File: config.mk
export PLATFORM = asap7
export DESIGN_NAME = cmp_result_debouncer
export DESIGN_NICKNAME = d
export VERILOG_FILES = /design/src/rtl/cmp_result_debouncer_pkg.sv /design/src/rtl/cmp_flag_encode.sv /design/src/rtl/cmp_result_debouncer.sv
export SDC_FILE = /design/constraint.sdc
export NUM_CORES = 1
export LEC_CHECK = 0
export BUFFER_PORTS_ARGS = -buffer_cell BUFx2_ASAP7_75t_R
export CAP_MARGIN = 20
export CORE_MARGIN = 0.5
export CORE_UTILIZATION = 55
export CORNER = TC
export CTS_CLUSTER_DIAMETER = 10
export CTS_CLUSTER_SIZE = 40
export DETAILED_ROUTE_END_ITERATION = 10
export PLACE_DENSITY_LB_ADDON = 0.12
export SYNTH_ARGS = -nofsm -noshare
export SYNTH_HDL_FRONTEND = slang
export SYNTH_SLANG_ARGS = --single-unit
File: constraint.sdc
# times in ps, capacitances in fF
create_clock -name clk -period 750 [get_ports clk]
set_clock_uncertainty 10 [all_clocks]
set_input_delay 225 -clock clk [delete_from_list [all_inputs] [get_ports clk]]
set_output_delay 225 -clock clk [all_outputs]
set_load 3 [all_outputs]
File: src/rtl/cmp_result_debouncer_pkg.sv
// Shared result-code constants, FSM state encoding and flag helper for the
// comparator result debouncer.
package cmp_result_debouncer_pkg;

    localparam logic [1:0] CODE_NONE = 2'b00;
    localparam logic [1:0] CODE_GT   = 2'b01;
    localparam logic [1:0] CODE_EQ   = 2'b10;
    localparam logic [1:0] CODE_LT   = 2'b11;

    typedef enum logic [1:0] {
        ST_UNLOCKED  = 2'b00,
        ST_LOCKED    = 2'b01,
        ST_CANDIDATE = 2'b10
    } dbnc_state_e;

    function automatic logic is_one_hot3(input logic [2:0] flags);
        return (flags == 3'b001) || (flags == 3'b010) || (flags == 3'b100);
    endfunction

endpackage

File: src/rtl/cmp_flag_encode.sv
// Maps the comparator gt/eq/lt flags onto a 2-bit result code and reports
// whether exactly one flag is set.
module cmp_flag_encode
    import cmp_result_debouncer_pkg::*;
(
    input  logic       gt,
    input  logic       eq,
    input  logic       lt,
    output logic [1:0] code,
    output logic       one_hot
);

    // Flag-to-code mapping; anything not one-hot yields CODE_NONE.
    always_comb begin
        code    = CODE_NONE;
        one_hot = is_one_hot3({gt, eq, lt});
        case ({gt, eq, lt})
            3'b100:  code = CODE_GT;
            3'b010:  code = CODE_EQ;
            3'b001:  code = CODE_LT;
            default: code = CODE_NONE;
        endcase
    end

endmodule

File: src/rtl/cmp_result_debouncer.sv
// Debounces a comparator result stream: a code must repeat DEBOUNCE_LEN
// accepted samples in a row before it becomes the stable result.
module cmp_result_debouncer
    import cmp_result_debouncer_pkg::*;
#(
    parameter int DEBOUNCE_LEN = 4,
    parameter int CNT_W        = 8
) (
    input  logic             clk,
    input  logic             rst,
    input  logic             in_valid,
    input  logic             gt,
    input  logic             eq,
    input  logic             lt,
    input  logic             clr,
    output logic             stable_valid,
    output logic [1:0]       stable_code,
    output logic             evt_valid,
    output logic [1:0]       evt_code,
    input  logic             evt_ready,
    output logic [CNT_W-1:0] chg_cnt,
    output logic             err,
    output logic             ovf
);

    localparam logic [3:0]       LEN     = 4'(DEBOUNCE_LEN);
    localparam logic [CNT_W-1:0] CNT_MAX = {CNT_W{1'b1}};

    dbnc_state_e      state_q, state_d;
    logic [1:0]       cand_q, cand_d;
    logic [3:0]       run_cnt_q, run_cnt_d;
    logic             stable_valid_q, stable_valid_d;
    logic [1:0]       stable_code_q, stable_code_d;
    logic             evt_valid_q, evt_valid_d;
    logic [1:0]       evt_code_q, evt_code_d;
    logic [CNT_W-1:0] chg_cnt_q, chg_cnt_d;
    logic             err_q, err_d;
    logic             ovf_q, ovf_d;

    logic [1:0] code_s;
    logic       one_hot_s;
    logic       accept_s;
    logic       bad_s;
    logic       raise_s;
    logic       count_chg_s;
    logic [3:0] run_inc_s;

    cmp_flag_encode u_enc (
        .gt      (gt),
        .eq      (eq),
        .lt      (lt),
        .code    (code_s),
        .one_hot (one_hot_s)
    );

    assign accept_s  = in_valid & one_hot_s;
    assign bad_s     = in_valid & ~one_hot_s;
    assign run_inc_s = run_cnt_q + 4'd1;

    // Debounce FSM: run tracking, locking and stable-result updates.
    always_comb begin
        state_d        = state_q;
        cand_d         = cand_q;
        run_cnt_d      = run_cnt_q;
        stable_valid_d = stable_valid_q;
        stable_code_d  = stable_code_q;
        raise_s        = 1'b0;
        count_chg_s    = 1'b0;
        case (state_q)
            ST_UNLOCKED: begin
                if (accept_s) begin
                    if (code_s == cand_q) begin
                        if (run_inc_s == LEN) begin
                            state_d        = ST_LOCKED;
                            stable_valid_d = 1'b1;
                            stable_code_d  = cand_q;
                            run_cnt_d      = 4'd0;
                            raise_s        = 1'b1;
                        end else begin
                            run_cnt_d = run_inc_s;
                        end
                    end else begin
                        cand_d    = code_s;
                        run_cnt_d = 4'd1;
                    end
                end else begin
                    state_d = ST_UNLOCKED;
                end
            end
            ST_LOCKED: begin
                if (accept_s && (code_s != stable_code_q)) begin
                    state_d   = ST_CANDIDATE;
                    cand_d    = code_s;
                    run_cnt_d = 4'd1;
                end else begin
                    state_d = ST_LOCKED;
                end
            end
            ST_CANDIDATE: begin
                if (accept_s) begin
                    if (code_s == cand_q) begin
                        if (run_inc_s == LEN) begin
                            state_d       = ST_LOCKED;
                            stable_code_d = cand_q;
                            run_cnt_d     = 4'd0;
                            raise_s       = 1'b1;
                            count_chg_s   = 1'b1;
                        end else begin
                            run_cnt_d = run_inc_s;
                        end
                    end else if (code_s == stable_code_q) begin
                        state_d   = ST_LOCKED;
                        run_cnt_d = 4'd0;
                    end else begin
                        cand_d    = code_s;
                        run_cnt_d = 4'd1;
                    end
                end else begin
                    state_d = ST_CANDIDATE;
                end
            end
            default: begin
                state_d   = ST_UNLOCKED;
                cand_d    = CODE_NONE;
                run_cnt_d = 4'd0;
            end
        endcase
    end

    // Event handshake, change counter and sticky flags; clr has priority.
    always_comb begin
        evt_valid_d = evt_valid_q;
        evt_code_d  = evt_code_q;
        chg_cnt_d   = chg_cnt_q;
        err_d       = err_q;
        ovf_d       = ovf_q;
        if (raise_s) begin
            evt_valid_d = 1'b1;
            evt_code_d  = stable_code_d;
            if (evt_valid_q && !evt_ready) begin
                ovf_d = 1'b1;
            end else begin
                ovf_d = ovf_q;
            end
        end else if (evt_valid_q && evt_ready) begin
            evt_valid_d = 1'b0;
        end else begin
            evt_valid_d = evt_valid_q;
        end
        if (count_chg_s && (chg_cnt_q != CNT_MAX)) begin
            chg_cnt_d = chg_cnt_q + {{(CNT_W-1){1'b0}}, 1'b1};
        end else begin
            chg_cnt_d = chg_cnt_q;
        end
        if (bad_s) begin
            err_d = 1'b1;
        end else begin
            err_d = err_q;
        end
        if (clr) begin
            chg_cnt_d = {CNT_W{1'b0}};
            err_d     = 1'b0;
            ovf_d     = 1'b0;
        end else begin
            chg_cnt_d = chg_cnt_d;
        end
    end

    // State registers.
    always_ff @(posedge clk or posedge rst) begin
        if (rst) begin
            state_q        <= ST_UNLOCKED;
            cand_q         <= CODE_NONE;
            run_cnt_q      <= 4'd0;
            stable_valid_q <= 1'b0;
            stable_code_q  <= CODE_NONE;
            evt_valid_q    <= 1'b0;
            evt_code_q     <= CODE_NONE;
            chg_cnt_q      <= {CNT_W{1'b0}};
            err_q          <= 1'b0;
            ovf_q          <= 1'b0;
        end else begin
            state_q        <= state_d;
            cand_q         <= cand_d;
            run_cnt_q      <= run_cnt_d;
            stable_valid_q <= stable_valid_d;
            stable_code_q  <= stable_code_d;
            evt_valid_q    <= evt_valid_d;
            evt_code_q     <= evt_code_d;
            chg_cnt_q      <= chg_cnt_d;
            err_q          <= err_d;
            ovf_q          <= ovf_d;
        end
    end

    assign stable_valid = stable_valid_q;
    assign stable_code  = stable_code_q;
    assign evt_valid    = evt_valid_q;
    assign evt_code     = evt_code_q;
    assign chg_cnt      = chg_cnt_q;
    assign err          = err_q;
    assign ovf          = ovf_q;

endmodule

==> results of run 1 <==
-- worst register-to-register path, stage by stage, from the launching register on --
cell and delay [ps]:
DFFASRHQNx1 87, OR5x1 57, OR3x1 31, OR2x2 23, OA211x2 58, XNOR2x2 39, AND2x2 19
-- power groups by stage --
stage | combinational (mW) | clock (mW) | sequential (mW)
final | 0.0583 | 0.0166 | 0.0455
after global routing | 0.0608 | 0.0181 | 0.0461
after CTS | 0.0579 | 0.0168 | 0.0453
after detailed placement | 0.0576 | 0 | 0.0464
after global placement | 0.0573 | 0 | 0.0462
after floorplan | 0.0506 | 0 | 0.0444
-- final cells by class --
class	instances	area, µm²
tap	48	1.400
fill	236	14.46
clock inverter	1	0.07290
multi-input combinational	129	13.72
clock buffer	3	0.2187
timing repair buffer	23	1.677
sequential	24	9.098
inverter	30	1.341
tie	24	1.050
-- worst min-delay path by stage --
stage,endpoint,slack [ps],cells after the start
2_1_floorplan,err$_DFFE_PP0P_,46,1
3_3_place_gp,err$_DFFE_PP0P_,48,1
3_5_place_dp,err$_DFFE_PP0P_,50,1
4_1_cts,err$_DFFE_PP0P_,48,1
5_1_grt,err$_DFFE_PP0P_,50,1
6_report,err$_DFFE_PP0P_,47,1
-- stage by stage --
step                      cell area [µm²]  total power, mW    util  setup slack (ps)
final                               28.58           0.1204  0.6640             300.1
after global placement              28.29           0.1035  0.6572             253.6
after detailed placement            28.29           0.1040  0.6572             248.5
after floorplan                     25.81          0.09500       -             286.9
after global routing                28.58           0.1250  0.6640             297.7
after CTS                           28.58           0.1200  0.6640             301.9
-- cells by family after synthesis --
group / after synthesis
XOR/XNOR: 3
AND/OR/NAND/NOR: 75
other: 1
flip-flops: 24
buffers and inverters: 35
AO/OA/AOI/OAI: 50
adder cells (fa/ha/maj): 1
-- registers in the layout, summed over array words and instances, names as in the netlist --
signal,flops
evt_valid,1
err,1
run_cnt_q,4
stable_code,2
cand_q,2
ovf,1
chg_cnt,8
evt_code,2
state_q,2
stable_valid,1
-- cell usage in the layout, fill, tap and decap left out, types with 2 or more instances in the layout --
| master | n |
|---|---|
| BUFx2 | 26 |
| AND2x2 | 11 |
| AND5x1 | 2 |
| AND3x1 | 12 |
| NAND2x2 | 2 |
| OR3x1 | 4 |
| OA21x2 | 10 |
| NAND2x1 | 9 |
| AND4x1 | 9 |
| AO211x2 | 4 |
| OA211x2 | 4 |
| OR5x1 | 2 |
| DFFASRHQNx1 | 24 |
| OR4x1 | 5 |
| AO22x1 | 2 |
| OR2x2 | 5 |
| AOI21x1 | 3 |
| AO21x1 | 14 |
| AO221x1 | 2 |
| INVx1 | 28 |
| AND3x2 | 4 |
| NOR2x1 | 9 |
| TIEHIx1 | 24 |
| AO32x1 | 7 |
| INVx2 | 2 |
-- layer usage --
layer | track usage | part of all wire | vias up
M1 | - | - | 739
M2 | 0.2294 | 0.37 | 1024
M3 | 0.2116 | 0.52 | 117
M4 | 0.01428 | 0.078 | 21
M5 | 0.02247 | 0.022 | 0
M6 | 0 | 0 | 0
M7 | 0 | 0 | -
==> impl_metrics.json, run 1 <==
{
  "status": "finished, final reports clean",
  "p_leak_nw": 20.38,
  "crit_family": "compound AO/OA/AOI/OAI gates",
  "synthAdderAreaFrac": 0.005291,
  "combPwrFrac": 0.484,
  "start_util": 0.5762,
  "dr.pass1.iters": 2,
  "cts_resized": 0,
  "die_area_um2": 59.52,
  "clock_sinks": 24,
  "drt_iter0_markers": 33,
  "vias": 1901,
  "p_seq_frac": 0.378,
  "synth_comb_area_leader": "simple AND/OR/NAND/NOR gates",
  "synth-xor-area-share": 0.01999,
  "synthSimpleGateAreaFrac": 0.2857,
  "syn_area_per_cell_um2": 0.1312,
  "critPathBufInv": 1,
  "nets": 243,
  "hold_path_class": "register to register",
  "min_from": "err$_DFFE_PP0P_",
  "worstPathCellList": "BUFx2, XOR2x1, AND2x2, OA211x2, OA211x2, XNOR2x2, AND2x2",
  "rsz0062_at_grt": "false",
  "dr_wl_m3_um": 234,
  "peakVddDrop_mv": 0.8846,
  "seq_area_frac_synth": 0.3668,
  "synth_area_leaders": "DFFASRHQNx1 (37%), AO21x1 (4.9%), INVx1 (4.9%), AND3x1 (4.2%), OA21x2 (4.1%)",
  "critical_path_arrival_ps": 475,
  "swShare": 0.4441,
  "synth_commonest_cells": "INVx1 (28), DFFASRHQNx1 (24), AO21x1 (14)",
  "tritoncts": "built",
  "grt_remaining_overflow": 0,
  "cp_max_fo": 12,
  "htreeDepth": 1,
  "ant_nets": 0,
  "post-dp-hpwl_um": 350.2,
  "worstReg2RegEnd": "chg_cnt[0]$_DFFE_PP0P_",
  "ctsHoldBuffers": 0,
  "cp-end-kind": "register",
  "power_density_nw_per_um2": 4215,
  "clk_pin_slew_ps": 43,
  "io_buffers": 23,
  "grt_pass1_vias": 1767,
  "gp_congestion": 0.5203,
  "place_inst": 278,
  "fp-row-count": 24,
  "cp-startpoint": "lt",
  "fin_crit_sh": 0.5999,
  "p_sw_uw": 53.48,
  "syn_to_final_growth_pct": 15.22,
  "synthCells": 189,
  "drive_gt1_frac": 0.3162,
  "ys_warn_count": 1,
  "io_pins": 24,
  "synth_top_area_frac": 0.3668,
  "wl_m2_um": 168,
  "m4_wirelength_um": 35,
  "intPower_uw": 66.94,
  "r2r-start": "chg_cnt[1]$_DFFE_PP0P_",
  "fin_cells": 282,
  "numCtsBuffers": 3,
  "crit_slowest_cell": "OA211x2",
  "clkPwrFrac": 0.138,
  "wirelength_um": 450,
  "cp_slowest_stage_delay_ps": 58,
  "timing.setup.tns_ps": 0,
  "worst_pin_slew_ps": 206.1,
  "drv_cap": 0,
  "slew_violations": 0,
  "period_minus_slack_ps": 449.9,
  "grt_max_degree": 25,
  "synth.distinct_cells": 36,
  "critPathLaunchType": "input port",
  "hold_viol": 0,
  "die_x_um": 7.715,
  "whs_ps": 47.01,
  "netlist_area_um2": 24.80,
  "fp.coreArea_um2": 43.04,
  "root_buffer": "BUFx2",
  "synth_top_area_cell": "DFFASRHQNx1",
  "antennaDiodeCount": 0,
  "async_flop_share": 1.000,
  "grt_pass1_wl_um": 753,
  "synth_compound_area_frac": 0.2422,
  "cts_setup_buffers": 0,
  "synth-seq-cells": 24,
  "worstSetupEndpoint": "chg_cnt[0]$_DFFE_PP0P_",
  "drt-wirelength-per-cell_um": 1.596,
  "path_class": "input port to register",
  "required_ps": 775,
  "slew_headroom": 0.3558,
  "clock.fmax_mhz": 2223,
  "synth_most_common_cell": "INVx1",
  "reg2reg_depth": 6,
  "drc": 0,
  "track_usage": 0.09874,
  "setup_viol": 0,
  "ys.flop_type": "DFFASRHQNx1",
  "crit_cells": 7,
  "r2r_setup_slack_ps": 415,
  "die_h_um": 7.715,
  "insertion_delay_ps": 50,
  "vias_per_cell": 6.741,
  "clock_path_buffers": 2
}
Power figures use the tool's default switching activity.
==> inputs of run 2 (changes only) <==
clock period = 430 ps   (was 750 ps; I/O delays follow)
==> run 2 against run 1 <==
Flip-flop and latch count is the same. Wire length is 0.67% higher. Final cell count grew 0.35%. Total power up 75%. First-iteration DRC count grew 91%. Setup slack worse by 220 ps. Via count down 0.26%. Clock power is 74% higher. Non-clock buffer count grew 1. Highest routed layer unchanged. Worst hold slack worse by 1.4 ps. Clock-buffer cell count is the same.
==> impl_metrics.json, run 2 (synthesis results as in run 1) <==
{
  "insertion_delay_ps": 51,
  "htreeDepth": 1,
  "grt_max_degree": 25,
  "tritoncts": "built",
  "required_ps": 456,
  "finalWorstSetupSlack_ps": 79.22,
  "antennaDiodeCount": 0,
  "vias_per_cell": 6.700,
  "timing.setup.tns_ps": 0,
  "syn_to_final_growth_pct": 15.58,
  "peakVddDrop_mv": 1.427,
  "hold_path_class": "register to register",
  "setup_viol": 0,
  "vias": 1896,
  "slew_violations": 0,
  "reg2reg_depth": 6,
  "status": "finished, final reports clean",
  "track_usage": 0.09918,
  "die_h_um": 7.715,
  "post-dp-hpwl_um": 353.6,
  "p_leak_nw": 20.57,
  "rsz0062_at_grt": "false",
  "gp_congestion": 0.5139,
  "total_power_uw": 211.4,
  "place_inst": 279,
  "worst_pin_slew_ps": 203.0,
  "critPathLaunchType": "input port",
  "nets": 244,
  "path_class": "input port to register",
  "die_area_um2": 59.52,
  "power_density_nw_per_um2": 7374,
  "start_util": 0.5762,
  "ctsHoldBuffers": 0,
  "hold_viol": 0,
  "clock.fmax_mhz": 2851,
  "drt-wirelength-per-cell_um": 1.601,
  "grt_remaining_overflow": 0,
  "clock_sinks": 24,
  "die_x_um": 7.715,
  "fin_crit_sh": 0.8158,
  "fillers": 222,
  "cp-end-kind": "register",
  "ant_nets": 0,
  "grt_pass1_vias": 1707,
  "clk_pin_slew_ps": 43,
  "drive_gt1_frac": 0.3191,
  "period_minus_slack_ps": 350.8,
  "mostFrequentLayoutCells": "INVx1 (28), BUFx2 (26), DFFASRHQNx1 (24), TIEHIx1 (24), AO21x1 (14)",
  "numCtsBuffers": 3,
  "dr.pass1.iters": 4,
  "fp-row-count": 24,
  "root_buffer": "BUFx2",
  "grt_pass1_wl_um": 755,
  "fp.coreArea_um2": 43.04,
  "dpl_worst_slack_ps": 26.25,
  "wirelength_um": 453,
  "drt_iter0_markers": 63,
  "cts_setup_buffers": 0,
  "fin_cells": 283,
  "critical_path_arrival_ps": 377,
  "cts_resized": 0,
  "io_buffers": 23,
  "clock_path_buffers": 2,
  "largest_register_ffs": 8,
  "postLayoutCoreUtil": 0.6660,
  "cp_max_fo": 12,
  "hold_depth": 1,
  "drc": 0,
  "slew_headroom": 0.3657,
  "mostFrequentLayoutCell": "INVx1",
  "io_pins": 24,
  "drv_cap": 0
}
## run 2: changes by cell type in the layout (fill, tap and decap cells not counted), sizes merged
cell,change
BUF,+1
## run 2: routing by layer
metal / vias to the layer above / routed length (µm) / global-route usage
M3: 124 / 230 / 0.1945
M7: - / 0 / 0
M2: 1013 / 173 / 0.2407
M1: 742 / - / -
M6: 0 / 0 / 0
M5: 0 / 15 / 0.03221
M4: 17 / 34 / 0.01713
## run 2: metrics by stage
stage / hold slack (ps) / cell area, µm²
floorplan: 45.74 / 25.81
global placement: 48.48 / 28.37
detailed placement: 48.40 / 28.37
CTS: 46.28 / 28.66
global route: 47.99 / 28.66
finish: 45.60 / 28.66
## run 2: power breakdown
part	internal [mW]	switching [mW]	leakage (nW)	total [mW]
Combinational	0.0468	0.0580	16.7	0.105
Clock	0.00826	0.0207	0.281	0.0289
Sequential	0.0623	0.0153	3.59	0.0776
Total	0.117	0.0940	20.6	0.211
## run 2: final cells by class
cell class | instances | area, µm² | share of cell area
Inverter | 30 | 1.341 | 0.04680
Tap cell | 48 | 1.400 | 0.04883
Clock inverter | 1 | 0.07290 | 0.002543
Tie cell | 24 | 1.050 | 0.03662
Sequential cell | 24 | 9.098 | 0.3174
Clock buffer | 3 | 0.2187 | 0.007630
Timing Repair Buffer | 24 | 1.764 | 0.06155
Multi-Input combinational cell | 129 | 13.72 | 0.4786
## run 2: final timing paths
| path | slack [ps] | startpoint | to |
|---|---|---|---|
| max in group asynchronous | 260 | rst | stable_valid$_DFFE_PP0P_ |
| min in group asynchronous | 111 | rst | cand_q[0]$_DFFE_PP0P_ |
| hold / removal | 46 | err$_DFFE_PP0P_ | err$_DFFE_PP0P_ |
| hold reg to reg | 46 | err$_DFFE_PP0P_ | err$_DFFE_PP0P_ |
| setup / recovery | 79 | lt | chg_cnt[0]$_DFFE_PP0P_ |
| setup reg to reg | 96 | chg_cnt[1]$_DFFE_PP0P_ | chg_cnt[0]$_DFFE_PP0P_ |
## run 2: worst max-delay path, cell delays in order
cell     delay (ps)
BUFx2            33
XOR2x1           36
AND2x2           28
OA211x2          34
OA211x2          58
XNOR2x2          37
AND2x2           19
